`config.mk`:
```
export PLATFORM = ihp-sg13g2
export DESIGN_NAME = doublebuffer_ctrl
export DESIGN_NICKNAME = d
export VERILOG_FILES = /design/src/rtl/doublebuffer_ctrl_pkg.sv /design/src/rtl/doublebuffer_skid.sv /design/src/rtl/doublebuffer_ctrl.sv
export SDC_FILE = /design/constraint.sdc
export NUM_CORES = 1
export LEC_CHECK = 0
export BUFFER_PORTS_ARGS = -buffer_cell sg13g2_buf_2
export CAP_MARGIN = 0
export CORE_ASPECT_RATIO = 0.7
export CORE_MARGIN = 18
export CORE_UTILIZATION = 58
export CTS_CLUSTER_DIAMETER = 150
export DETAILED_ROUTE_END_ITERATION = 8
export MAX_ROUTING_LAYER = Metal4
export PLACE_DENSITY = 0.95
export SYNTH_ARGS = -nofsm -noshare
export SYNTH_HDL_FRONTEND = slang
export SYNTH_SLANG_ARGS = --single-unit
```
`constraint.sdc`:
```
create_clock -name CLK -period 5 [get_ports CLK]
set_input_delay 0.5 -clock CLK [delete_from_list [all_inputs] [get_ports CLK]]
set_output_delay 0.5 -clock CLK [all_outputs]
set_load 0.005 [all_outputs]
```
`src/rtl/doublebuffer_ctrl_pkg.sv`:
```
// doublebuffer_ctrl_pkg: shared FSM encoding, bank select and default block size
package doublebuffer_ctrl_pkg;
  typedef enum logic [2:0] {
    S_IDLE, S_FILL, S_SEND, S_FILL_NEXT, S_WAIT_SUM, S_DRAIN, S_FINISH
  } state_t;
  localparam int SIZE_M1 = 16383;
  function automatic logic bank_sel(input int unsigned k);
    return 1'(k % 2);
  endfunction
endpackage

```
`src/rtl/doublebuffer_skid.sv`:
```
// doublebuffer_skid: 2-entry valid/ready FIFO absorbing the drain memory latency
module doublebuffer_skid #(
  parameter int W_D = 32
) (
  input  logic           CLK,
  input  logic           RST_N,
  input  logic           i_valid,
  input  logic [W_D-1:0] i_data,
  output logic           o_valid,
  output logic [W_D-1:0] o_data,
  input  logic           i_ready,
  output logic [1:0]     o_cnt
);
  logic [W_D-1:0] r_mem [2];
  logic           r_wp, r_rp;
  logic [1:0]     r_cnt;
  logic           w_push, w_pop;
  assign w_pop   = o_valid && i_ready;
  assign w_push  = i_valid && (r_cnt != 2'd2 || w_pop);
  assign o_valid = r_cnt != 2'd0;
  assign o_data  = r_mem[r_rp];
  assign o_cnt   = r_cnt;
  always_ff @(posedge CLK or negedge RST_N)
    if (!RST_N) begin
      r_mem[0] <= '0;
      r_mem[1] <= '0;
      r_wp     <= 1'b0;
      r_rp     <= 1'b0;
      r_cnt    <= 2'd0;
    end else begin
      if (w_push) begin
        r_mem[r_wp] <= i_data;
        r_wp        <= ~r_wp;
      end
      if (w_pop) r_rp <= ~r_rp;
      r_cnt <= r_cnt + 2'(w_push) - 2'(w_pop);
    end
endmodule

```
`src/rtl/doublebuffer_ctrl.sv`:
```
// doublebuffer_ctrl: ping-pong fill/drain controller for the double-buffered prefix-sum user logic
module doublebuffer_ctrl
  import doublebuffer_ctrl_pkg::*;
#(
  parameter int W_A  = 14,
  parameter int W_D  = 32,
  parameter int SIZE = SIZE_M1 + 1,
  parameter int W_NB = 16
) (
  input  logic            CLK,
  input  logic            RST_N,
  input  logic            start,
  input  logic [W_NB-1:0] num_blocks,
  output logic            busy,
  output logic            done,
  output logic [W_D-1:0]  last_sum,
  input  logic [W_D-1:0]  src_data,
  input  logic            src_valid,
  output logic            src_ready,
  output logic [W_A-1:0]  fill_addr,
  output logic [W_D-1:0]  fill_d,
  output logic            fill_we0,
  output logic            fill_we1,
  output logic [W_A-1:0]  drain_addr,
  input  logic [W_D-1:0]  drain_q0,
  input  logic [W_D-1:0]  drain_q1,
  output logic [W_D-1:0]  dst_data,
  output logic            dst_valid,
  input  logic            dst_ready,
  output logic [W_D-1:0]  chan_d,
  output logic            chan_enq,
  input  logic            chan_full,
  input  logic [W_D-1:0]  chan_q,
  output logic            chan_deq,
  input  logic            chan_empty
);
  localparam logic [W_A-1:0] LAST = W_A'(SIZE - 1);
  state_t          r_state;
  logic [W_NB-1:0] r_k, r_nb;
  logic [W_A-1:0]  r_addr, r_rd_addr, r_out_addr, r_fill_addr;
  logic [W_D-1:0]  r_fill_d, r_chan_d, r_last_sum;
  logic            r_busy, r_done, r_we0, r_we1, r_chan_enq, r_chan_deq;
  logic            r_inflight, r_all_issued;
  logic            w_fill_hs, w_bank, w_pop, w_issue, w_more;
  logic [1:0]      w_cnt;
  logic [W_D-1:0]  w_drain_q;
  assign src_ready  = r_state == S_FILL || r_state == S_FILL_NEXT;
  assign w_fill_hs  = src_ready && src_valid;
  assign w_bank     = bank_sel(32'(r_k) + 32'(r_state == S_FILL_NEXT));
  assign w_more     = {1'b0, r_k} + (W_NB+1)'(1) < {1'b0, r_nb};
  assign w_pop      = dst_valid && dst_ready;
  // Read only when the skid FIFO is guaranteed room for the word already in flight.
  assign w_issue    = r_state == S_DRAIN && !r_all_issued &&
                      (3'(w_cnt) + 3'(r_inflight) - 3'(w_pop)) < 3'd2;
  assign w_drain_q  = bank_sel(32'(r_k)) ? drain_q1 : drain_q0;
  assign busy       = r_busy;
  assign done       = r_done;
  assign last_sum   = r_last_sum;
  assign fill_addr  = r_fill_addr;
  assign fill_d     = r_fill_d;
  assign fill_we0   = r_we0;
  assign fill_we1   = r_we1;
  assign drain_addr = r_rd_addr;
  assign chan_d     = r_chan_d;
  assign chan_enq   = r_chan_enq;
  assign chan_deq   = r_chan_deq;
  doublebuffer_skid #(.W_D(W_D)) u_skid (
    .CLK    (CLK),
    .RST_N  (RST_N),
    .i_valid(r_inflight),
    .i_data (w_drain_q),
    .o_valid(dst_valid),
    .o_data (dst_data),
    .i_ready(dst_ready),
    .o_cnt  (w_cnt)
  );
  always_ff @(posedge CLK or negedge RST_N)
    if (!RST_N) begin
      r_state      <= S_IDLE;
      r_k          <= '0;
      r_nb         <= '0;
      r_addr       <= '0;
      r_rd_addr    <= '0;
      r_out_addr   <= '0;
      r_fill_addr  <= '0;
      r_fill_d     <= '0;
      r_chan_d     <= '0;
      r_last_sum   <= '0;
      r_busy       <= 1'b0;
      r_done       <= 1'b0;
      r_we0        <= 1'b0;
      r_we1        <= 1'b0;
      r_chan_enq   <= 1'b0;
      r_chan_deq   <= 1'b0;
      r_inflight   <= 1'b0;
      r_all_issued <= 1'b0;
    end else begin
      r_done     <= 1'b0;
      r_chan_enq <= 1'b0;
      r_chan_deq <= 1'b0;
      r_we0      <= 1'b0;
      r_we1      <= 1'b0;
      r_inflight <= w_issue;
      if (w_fill_hs) begin
        r_fill_addr <= r_addr;
        r_fill_d    <= src_data;
        r_we0       <= !w_bank;
        r_we1       <= w_bank;
      end
      if (w_issue) begin
        r_all_issued <= r_rd_addr == LAST;
        if (r_rd_addr != LAST) r_rd_addr <= r_rd_addr + 1'b1;
      end
      case (r_state)
        S_IDLE:
          if (start) begin
            if (num_blocks == '0) r_done <= 1'b1;
            else begin
              r_busy  <= 1'b1;
              r_k     <= '0;
              r_nb    <= num_blocks;
              r_state <= S_FILL;
            end
          end
        S_FILL, S_FILL_NEXT:
          if (src_valid) begin
            r_addr <= r_addr == LAST ? '0 : r_addr + 1'b1;
            if (r_addr == LAST) r_state <= r_state == S_FILL ? S_SEND : S_WAIT_SUM;
          end
        S_SEND:
          if (!chan_full) begin
            r_chan_enq <= 1'b1;
            r_chan_d   <= W_D'(r_k);
            r_state    <= w_more ? S_FILL_NEXT : S_WAIT_SUM;
          end
        S_WAIT_SUM:
          if (!chan_empty) begin
            r_chan_deq <= 1'b1;
            r_last_sum <= chan_q;
            r_state    <= S_DRAIN;
          end
        S_DRAIN:
          if (w_pop) begin
            r_out_addr <= r_out_addr + 1'b1;
            if (r_out_addr == LAST) begin
              r_out_addr   <= '0;
              r_rd_addr    <= '0;
              r_all_issued <= 1'b0;
              r_k          <= r_k + 1'b1;
              r_state      <= w_more ? S_SEND : S_FINISH;
            end
          end
        S_FINISH: begin
          r_done  <= 1'b1;
          r_busy  <= 1'b0;
          r_state <= S_IDLE;
        end
        default: r_state <= S_IDLE;
      endcase
    end
endmodule

```
### Word level (Yosys, flattened, before mapping)

Cells that the tools add are included.
Widths: inputs -> output; s select.

* flip-flop bits (word level): 247
* input port bits: 151
* word-level logic and storage cells: 135

* add/sub/neg operators: 10
* magnitude comparators: 5
* equality and inequality tests: 19
* muxes and demuxes: 47
* bitwise gates (word level): 7
* reductions and logical operators: 24

Operators with widths (number)
* $mux 32: 5
* $mux 14: 7
* $bwmux 64: 1
* $mux 16: 4
* $add 14x1->14 const B: 3
* $eq 14x14->1 const B: 3
* $mux 3: 11
* $demux 32 s1: 1
* $pmux 16 s2: 1
* $add 16x1->17 const B: 1
* $lt 17x16->1: 1
* $add 16x1->16 const B: 1
* $logic_not 16->1: 1
* $pmux 3 s5: 1
* $mux 1: 14
* $ne 14x14->1 const B: 1
* $ne 2x2->1 const B: 7
* $eq 3x3->1 const B: 3
* $reduce_and 2->1: 4
* $reduce_and 8->1: 1
* $eq 3x2->1 const B: 2
* $logic_and 1x1->1: 6
* $reduce_and 3->1: 2
* $reduce_bool 2->1: 3
* 18 further kinds: 28

### Longest topological paths before layout

Gate-level depths: netlist of the first run.

* depth in word-level cells: 9
* mapped depth: 12
* mapped depth without buffers: 8

### Cells and area by module

Synthesis of the first run repeated with hierarchy kept, for this count alone.

* cell total of the unflattened synthesis: 998
* area, all modules: 21436.9 um^2

Modules (own cells, without submodules)
* doublebuffer_ctrl: instances 1, cells each 781, area an instance 15792.3 um^2
* doublebuffer_skid: instances 1, cells each 217, area an instance 5644.6 um^2

### Worst setup path after synthesis of the first run

OpenSTA, ideal clock, no wires.

* path type: input to register
* start: input port num_blocks[13]
* end: register r_nb[14]
* library setup time: 0.122 ns
* arrival time: 1.543 ns
* data required time: 4.878 ns
* path slack: 3.335 ns
* stages: 8
* path buffers: 2
* cell sequence: nor4_1 > nand4_1 > nand2_1 > nor3_1 > nand2_1 > buf_1 > buf_1 > mux2_1

* word-level cells in the longest chain between the ends: 3

Ends and longest elaborated chain
* start, declared: RTL line doublebuffer_ctrl.sv:13 `input logic [W_NB-1:0] num_blocks,`
* $logic_not 16->1: RTL line doublebuffer_ctrl.sv:117 `if (num_blocks == '0) r_done <= 1'b1;`
* $not 1->1 (no line)
* $reduce_and 3->1 (no line)
* end signal, assigned: RTL line doublebuffer_ctrl.sv:121 `r_nb <= num_blocks;`
* end, declared: RTL line doublebuffer_ctrl.sv:39 `logic [W_NB-1:0] r_k, r_nb;`

Every way passes these cells.
A chain may end at the register's enable or synchronous reset.

### Worst setup path in the final report of the first run

* start: register r_k[0]
* end: register r_state[2]

* word-level cells in the longest chain between the ends: 6

Ends and longest elaborated chain
* start, declared: RTL line doublebuffer_ctrl.sv:39
* start signal, assigned: RTL line doublebuffer_ctrl.sv:149 `r_k <= r_k + 1'b1;`
* $add 16x1->17 *: RTL line doublebuffer_ctrl.sv:50 `assign w_more = {1'b0, r_k} + (W_NB+1)'(1) < {1'b0, r_nb};`
* $lt 17x16->1 *: RTL line doublebuffer_ctrl.sv:50
* $mux 3: RTL line doublebuffer_ctrl.sv:150 `r_state <= w_more ? S_SEND : S_FINISH;`
* $mux 3: RTL line doublebuffer_ctrl.sv:145 `if (r_out_addr == LAST) begin`
* $mux 3: RTL line doublebuffer_ctrl.sv:143 `if (w_pop) begin`
* $pmux 3 s5 *: RTL line doublebuffer_ctrl.sv:114 `case (r_state)`
* end signal, assigned: RTL line doublebuffer_ctrl.sv:128 `if (r_addr == LAST) r_state <= r_state == S_FILL ? S_SEND : S_WAIT_SUM;`
* end signal, assigned: RTL line doublebuffer_ctrl.sv:134 `r_state <= w_more ? S_FILL_NEXT : S_WAIT_SUM;`
* end signal, assigned: RTL line doublebuffer_ctrl.sv:150
* end, declared: RTL line doublebuffer_ctrl.sv:38 `state_t r_state;`

Every way passes the cells marked *; elsewhere a longest branch is shown, timed or not. The select of a mux whose other input is x is not followed.

==> results of run 1 <==
==> worst paths after layout <==
check	depth (start not counted)	startpoint	slack (ps)	to
setup / recovery	8	r_k[0]	2860	r_state[2]
hold / removal	1	r_out_addr[7]	280	r_out_addr[7]
setup reg to reg	8	r_k[0]	2860	r_state[2]
hold reg to reg	1	r_out_addr[7]	280	r_out_addr[7]
max in group asynchronous	6	RST_N	3330	r_nb[1]
min in group asynchronous	2	RST_N	600	u_skid.r_mem[37]
==> state kept, by name (all words and copies together) (netlist names), 2 cells and up <==
| name | flops |
|---|---|
| r_addr | 14 |
| u_skid.r_mem | 64 |
| fill_d | 32 |
| r_k | 16 |
| last_sum | 32 |
| r_state | 3 |
| r_nb | 16 |
| r_out_addr | 14 |
| drain_addr | 14 |
| u_skid.o_cnt | 2 |
| chan_d | 16 |
| fill_addr | 14 |
==> layer usage <==
metal	part of all wire, %	track usage, %	up-vias
Metal4	3.2	0.364	0
Metal1	-	-	4665
Metal3	39	15.8	247
Metal2	58	30.6	4500
Metal5	0	-	-
==> final cells by class <==
| cell class | instances | share of cell area (%) |
|---|---|---|
| Sequential cell | 247 | 47.4 |
| Multi-Input combinational cell | 718 | 31.2 |
| Timing Repair Buffer | 403 | 13.6 |
| Clock buffer | 41 | 6.52 |
| Inverter | 37 | 0.789 |
| Tie cell | 16 | 0.455 |
| Clock inverter | 1 | 0.0213 |
==> kinds of logic (layout without fill, tap and decap cells) <==
| logic type | after synthesis | in the layout | synth area share, % |
|---|---|---|---|
| AO/OA/AOI/OAI | 214 | 214 | 9.65 |
| buffers and inverters | 135 | 482 | 4.90 |
| multiplexers | 134 | 134 | 11.5 |
| AND/OR/NAND/NOR | 326 | 326 | 13.6 |
| flip-flops | 247 | 247 | 57.3 |
| XOR/XNOR | 44 | 44 | 3.03 |
| other | 1 | 16 | 0.0344 |
==> where the power goes <==
group | total, uW | switching, uW | internal (uW)
clock | 1620 | 560 | 1060
combinational | 1050 | 510 | 543
sequential | 3420 | 205 | 3210
total | 6090 | 1280 | 4820
==> metrics by stage <==
| stage | util (%) | setup slack, ps |
|---|---|---|
| global route | 72.4 | 2750 |
| CTS | 72.4 | 2950 |
| floorplan | - | 3340 |
| global placement | 67.6 | 2900 |
| finish | 72.4 | 2860 |
| detailed placement | 67.6 | 2820 |
==> critical path: stages, from the launching register on <==
cell	delay [ps]
dfrbpq_1	240
nand4_1	410
nor3_2	280
a221oi_1	100
a221oi_1	190
o21ai_1	130
a221oi_1	370
nor3_1	130
nor3_1	130
==> placed cells by master (no fill, tap or decap), drive strengths merged, types with 4 or more instances in the layout <==
cell      n
or2       6
a221oi   10
dfrbpq  247
nand2    55
mux2    134
a21o      7
buf     444
a22oi     6
inv      38
or3       4
nor4     14
o21ai    59
nand4    15
and3      6
xor2     17
and2     15
nor2     98
xnor2    27
nor2b    46
nor3     18
a21oi   132
nand2b   15
tielo    16
nand3b    4
and4      6
nand3    22
==> results.cfg, run 1 <==
[status]
outcome = complete, no violations

[routing]
drtPass1Iterations = 5
ant_nets = 0
vias = 9412
drt_iter0_drc = 570
drc = 0
metal2_length_mm = 26.7
route.metal4.wl_mm = 1.48
metal3WireLength_mm = 17.9
drt-total-wl_mm = 46.1
wl_per_cell_um = 31.5
viasPerCell = 6.43

[power_and_ir_drop]
p_leak_uw = 0.806
pwr_density_cell_mw_per_mm2 = 239
power_uw = 6090
vdd_drop_max_v = 0.00750

[cts]
numCtsBuffers = 40
clock_sinks = 247
clk_path_buf_depth = 3
ctsResizeCount = 0
htreeDepth = 3
hold_buffers = 0
cts_setup_buffers = 0
cts.clk_slew.worst_paths_ps = 20
worstSkewPairLatency_ps = 290
cts_tree = done
cts_root_buf = buf_8

[timing]
holdWs_ps = 280
tns_ps = 0
drv_fanout = 0
finalSetupViolCount = 0
tightest_slew_ps = 440
maxSlewHeadroom_pct = 82.4
rsz0062_at_grt = false
fmax_ghz = 0.468
skew_ps = 8.18
finalCritPeriodShare_pct = 42.8
hold_violations = 0
slew_viol_final = 0
fin_crit_ps = 2140

[synth]
ys.warnings.count = 1
ys.flop_type = dfrbpq_1
synth_cells = 1101
synth_top_area_share_pct = 57.3
synth_top_cell_by_area = dfrbpq_1
yosysMostFrequentCell = dfrbpq_1
synth-seq-area-share_pct = 57.3
avgSynthCellArea_um2 = 19.2
syn-cell-area_mm2 = 0.0211
synth_cell_types = 35
synth_area_leaders = dfrbpq_1 57%, mux2_1 12%, a21oi_1 5.6%
synthTopCellsByCount = 247 x dfrbpq_1, 134 x mux2_1, 131 x a21oi_1
synth-seq-cells = 247

[setup_path]
crit_fanout = 8
arrival_ps = 2280
critPathRequiredTime_ps = 5150
worstSetupStartpointType = register
end_kind = register
crit_type = register to register

[global_routing]
track_usage_pct = 15.6
grt_pass1_wl_mm = 70.0
grt_max_degree = 9
grt_overflow = 0
antenna_found_initial = 0
grt_pass1_vias = 9590

[finish]
stdcell_area_mm2 = 0.0255
final_cells = 1463
antenna_cells = 0
nNetsFinal = 1614
drive_gt1_share_pct = 23.7
syn2layout_area_growth_pct = 20.9
seqCellArea_mm2 = 0.0121
multi_input_area_mm2 = 0.00797
fillers = 1478

[floorplanning]
core_region_area_mm2 = 0.0353
die_h_um = 196
row_count = 41
initial_utilization_pct = 59.9
die_area_mm2 = 0.0517
tap_cells = 0
ios = 315
die_w_um = 264

[placed_design]
place.port_buffers = 298
place_area_mm2 = 0.0239
gp_congestion = 0.695
dp_cells = 1421
dpl.hpwl_mm = 36.1

[min_path]
hp-class = register to register

[run]
cap_violations = 0
(Power assumes the default switching activity.)
==> run 2: changes to the inputs <==
--- a/config.mk
+++ b/config.mk
@@ -9,11 +9,11 @@
 export CAP_MARGIN = 0
 export CORE_ASPECT_RATIO = 0.7
 export CORE_MARGIN = 18
-export CORE_UTILIZATION = 58
+export CORE_UTILIZATION = 54
 export CTS_CLUSTER_DIAMETER = 150
 export DETAILED_ROUTE_END_ITERATION = 8
 export MAX_ROUTING_LAYER = Metal4
-export PLACE_DENSITY = 0.95
+export PLACE_DENSITY = 0.91
 export SYNTH_ARGS = -nofsm -noshare
 export SYNTH_HDL_FRONTEND = slang
 export SYNTH_SLANG_ARGS = --single-unit
==> constraint.sdc (replaced) <==
create_clock -name CLK -period 2 [get_ports CLK]
set_input_delay 0.2 -clock CLK [delete_from_list [all_inputs] [get_ports CLK]]
set_output_delay 0.2 -clock CLK [all_outputs]
set_load 0.005 [all_outputs]
==> results.cfg, run 2 (synthesis results as in run 1) <==
[status]
outcome = complete, no violations

[floorplanning]
row_count = 43
tap_cells = 0
ios = 315
initial_utilization_pct = 55.1
die_w_um = 272
die_area_mm2 = 0.0549
core_region_area_mm2 = 0.0383
die_h_um = 201

[timing]
fin_crit_ps = 1800
slew_viol_final = 0
finalSetupViolCount = 0
hold_violations = 0
fmax_ghz = 0.557
skew_ps = 5.03
tns_ps = 0
maxSlewHeadroom_pct = 84.1
tightest_slew_ps = 399
drv_fanout = 0
finalCritPeriodShare_pct = 89.8
rsz0062_at_grt = false

[power_and_ir_drop]
pwr_density_cell_mw_per_mm2 = 589
p_leak_uw = 0.975
power_uw = 15200
netSwitchingPower_uw = 3130
swShare_pct = 20.6
combPwrFrac_pct = 17.2
clockPowerShare_pct = 26.6
power_frac_seq_pct = 56.2
vdd_drop_max_v = 0.0145
internal_power_uw = 12100

[routing]
viasPerCell = 6.22
vias = 9286
ant_nets = 0
drtPass1Iterations = 5
drt_iter0_drc = 566
wl_per_cell_um = 30.3
drc = 0
drt-total-wl_mm = 45.2

[global_routing]
track_usage_pct = 14.5
antenna_found_initial = 0
grt_pass1_vias = 9544
grt_max_degree = 9
grt_overflow = 0
grt_pass1_wl_mm = 67.6

[min_path]
hp-class = input port to register

[finish]
syn2layout_area_growth_pct = 22.1
fin_util_pct = 67.3
drive_gt1_share_pct = 23.8
largest_reg_flops = 64
largest-register = u_skid.r_mem
nNetsFinal = 1644
stdcell_area_mm2 = 0.0258
final_cell_mix = 306 x buf_2, 247 x dfrbpq_1, 134 x mux2_1
antenna_cells = 0
final_common_cell = buf_2

[setup_path]
arrival_ps = 1960
crit_fanout = 5
critPathRequiredTime_ps = 2170
end_kind = register
worstSetupStartpointType = register
crit_type = register to register

[placed_design]
place.port_buffers = 298
gp_congestion = 0.710
place_area_mm2 = 0.0241
dpl.hpwl_mm = 36.4

[cts]
htreeDepth = 3
clock_sinks = 247
cts.clk_slew.worst_paths_ps = 30
worstSkewPairLatency_ps = 290
cts_tree = done
numCtsBuffers = 40
cts_root_buf = buf_8
clk_path_buf_depth = 3
ctsResizeCount = 0

[run]
cap_violations = 0
run 2: cell count changes in the layout (fill, tap and decap cells not counted), sizes merged:
cell	change
buf	+30
run 2: path summary, 6_finish.rpt:
path / end / cells past startpoint / from / slack (ps)
worst max register to register: r_state[2] / 10 / r_k[3] / 200
worst min-delay path: fill_d[31] / 2 / src_data[31] / 100
max in group asynchronous: chan_d[14] / 4 / RST_N / 1090
worst min register to register: r_out_addr[12] / 1 / r_out_addr[12] / 280
worst max-delay path: r_state[2] / 10 / r_k[3] / 200
min in group asynchronous: last_sum[18] / 2 / RST_N / 290
run 2: layer usage:
layer   wire length (um)  up-vias  share of wire, %  track usage [%]
Metal1                 -     4729                 -                -
Metal2             25600     4288                57             27.4
Metal3             18000      269                40             15.6
Metal4              1530        0               3.4            0.136
Metal5                 0        -                 0                -
run 2: critical path, cell delays in order, from the launching register on:
cell and delay [ps]:
dfrbpq_1 240, and4_1 240, buf_1 130, and4_1 220
a22oi_1 90, nor2b_1 90, nor4_1 190, a221oi_1 110
buf_2 120, nor4_1 160, nor3_1 70
run 2: power groups by stage:
| stage | sequential (uW) | combinational [uW] | clock (uW) |
|---|---|---|---|
| after floorplan | 8400 | 1540 | 0 |
| after detailed placement | 8580 | 2590 | 0 |
| final | 8540 | 2620 | 4040 |
| after global placement | 8520 | 2510 | 0 |
| after global routing | 8630 | 2830 | 4260 |
| after CTS | 8540 | 2600 | 4070 |
run 2: final cells by class:
type,instances,area (um2)
Inverter,37,201
Timing Repair Buffer,433,3720
Multi-Input combinational cell,718,7970
Sequential cell,247,12100
Fill cell,1764,12500
Tie cell,16,116
Clock inverter,1,5.44
Clock buffer,41,1660
run 2: metrics by stage:
| stage | cells | hold slack (ps) | setup slack (ps) |
|---|---|---|---|
| 3_3_place_gp | 1448 | 272 | 166 |
| 4_1_cts | 1490 | 76.4 | 65.3 |
| 3_5_place_dp | 1448 | 275 | 76.1 |
| 2_1_floorplan | 1116 | 260 | 417 |
| 6_report | 1493 | 99.3 | 205 |
| 5_1_grt | 1493 | 59.7 | 122 |
run 2: repair_timing:
action,4_1_cts,5_1_grt
endpoints found under the setup margin,0,3
hold buffers,0,0
setup buffers,0,3
==> run 3: changes to the inputs <==
--- a/config.mk
+++ b/config.mk
@@ -9,11 +9,11 @@
 export CAP_MARGIN = 0
 export CORE_ASPECT_RATIO = 0.7
 export CORE_MARGIN = 18
-export CORE_UTILIZATION = 54
+export CORE_UTILIZATION = 58
 export CTS_CLUSTER_DIAMETER = 150
 export DETAILED_ROUTE_END_ITERATION = 8
 export MAX_ROUTING_LAYER = Metal4
-export PLACE_DENSITY = 0.91
+export PLACE_DENSITY = 0.95
 export SYNTH_ARGS = -nofsm -noshare
 export SYNTH_HDL_FRONTEND = slang
 export SYNTH_SLANG_ARGS = --single-unit
==> constraint.sdc (replaced) <==
create_clock -name CLK -period 2.1 [get_ports CLK]
set_input_delay 0.21 -clock CLK [delete_from_list [all_inputs] [get_ports CLK]]
set_output_delay 0.21 -clock CLK [all_outputs]
set_load 0.005 [all_outputs]
==> results.cfg, run 3 (synthesis results as in run 1) <==
[timing]
finalSetupViolCount = 0
slew_viol_final = 0
finalCritPeriodShare_pct = 92.7
skew_ps = 10.8
drv_fanout = 0
tightest_slew_ps = 490
fmax_ghz = 0.514
rsz0062_at_grt = false
fin_crit_ps = 1950
timing.final.ws_setup_ps = 154
hold_violations = 0
maxSlewHeadroom_pct = 80.5
tns_ps = 0

[finish]
drive_gt1_share_pct = 23.8
final_common_cell = buf_2
seqCellArea_mm2 = 0.0121
fillers = 1466
antenna_cells = 0
nNetsFinal = 1634
largest_reg_flops = 64
largest-register = u_skid.r_mem
syn2layout_area_growth_pct = 21.7
fin_util_pct = 72.9
multi_input_area_mm2 = 0.00797
final_cell_mix = 303 x buf_2, 247 x dfrbpq_1, 134 x mux2_1

[routing]
vias = 9362
drc = 0
drt-total-wl_mm = 46.2
drtPass1Iterations = 5
metal2_length_mm = 26.4
viasPerCell = 6.31
wl_per_cell_um = 31.2
route.metal4.wl_mm = 1.62
ant_nets = 0
metal3WireLength_mm = 18.2
drt_iter0_drc = 571

[power_and_ir_drop]
internal_power_uw = 11500
power_frac_seq_pct = 56.0
vdd_drop_max_v = 0.00832
netSwitchingPower_uw = 3020
pwr_density_cell_mw_per_mm2 = 564
swShare_pct = 20.8
combPwrFrac_pct = 17.4
p_leak_uw = 0.799
clockPowerShare_pct = 26.6

[floorplanning]
ios = 315
core_region_area_mm2 = 0.0353
die_w_um = 264
initial_utilization_pct = 59.9
die_area_mm2 = 0.0517
die_h_um = 196
tap_cells = 0
row_count = 41

[setup_path]
arrival_ps = 2120
path_buf_inv = 1
end_kind = register
slowest_delay_ps = 340
crit_cells = 9
crit_path_cell_trace = nand4_1, buf_1, nor2_1, mux2_1, o21ai_1, nor4_1, a221oi_1, nor3_1, or3_1
crit_path_top_delay_cell = a221oi_1
crit_type = register to register
cp-startpoint = r_k[3]
ff2ff_setup_slack_ps = 150
r2r-end = r_state[1]
worstSetupStartpointType = register
cp_top_family = simple AND/OR/NAND/NOR gates
ff2ff_path_depth = 9
critPathRequiredTime_ps = 2270
crit_fanout = 8
regToRegStartpoint = r_k[3]
setup.worst_path.end = r_state[1]

[cts]
cts_tree = done
hold_buffers = 0
htreeDepth = 3
ctsResizeCount = 0
clock_sinks = 247
cts_root_buf = buf_8
numCtsBuffers = 40
worstSkewPairLatency_ps = 290
clk_path_buf_depth = 3
cts.clk_slew.worst_paths_ps = 30
cts_setup_buffers = 0

[status]
outcome = complete, no violations

[placed_design]
pre_cts_slack_ps = 103
gp_congestion = 0.694
dpl.hpwl_mm = 36.2
place.port_buffers = 298

[run]
cap_violations = 0

[global_routing]
grt_overflow = 0
grt_pass1_vias = 9595
antenna_found_initial = 0
grt_pass1_wl_mm = 69.8
track_usage_pct = 15.7
grt_max_degree = 9

[min_path]
hp-class = input port to register
-- run 3: changes by cell type in the layout (fill, tap and decap cells not counted) --
cell and delta:
buf_2 -3, buf_1 -7
-- run 3: power groups by stage --
stage          logic [uW]  clock network (uW)  registers, uW
3_5_place_dp         2490                   0           8160
6_report             2520                3860           8120
4_1_cts              2520                3880           8130
5_1_grt              2730                4050           8210
3_3_place_gp         2390                   0           8110
2_1_floorplan        1470                   0           8000
-- run 3: metrics by stage --
stage	cell area [um2]	hold WS (ps)	cells	total power (uW)
4_1_cts	25700	86.6	1481	14500
5_1_grt	25700	77.6	1483	15000
2_1_floorplan	21200	260	1116	9470
6_report	25700	111	1483	14500
3_5_place_dp	24000	273	1439	10600
3_3_place_gp	24000	272	1439	10500
-- run 3: worst min path at each step --
stage,end,from,slack (ps),cells past startpoint
5_1_grt,last_sum[5],chan_q[5],80,2
4_1_cts,last_sum[27],chan_q[27],90,2
3_5_place_dp,r_out_addr[12],r_out_addr[12],270,1
6_report,fill_d[29],src_data[29],110,2
2_1_floorplan,r_out_addr[12],r_out_addr[12],260,1
3_3_place_gp,r_out_addr[12],r_out_addr[12],270,1
-- run 3: final cells by class --
type	instances	share of cell area, %
clock buffers	41	6.47
clock inverters	1	0.0212
inverters	37	0.784
multi-input cells	718	31.0
flip-flops and latches	247	47.1
tie cells	16	0.452
repair buffers	423	14.2
-- run 3: metal layers --
layer / vias up / share of wire [%] / global-route usage (%)
Metal1: 4704 / - / -
Metal4: 0 / 3.5 / 0.248
Metal5: - / 0 / -
Metal3: 308 / 39 / 16.3
Metal2: 4350 / 57 / 30.3
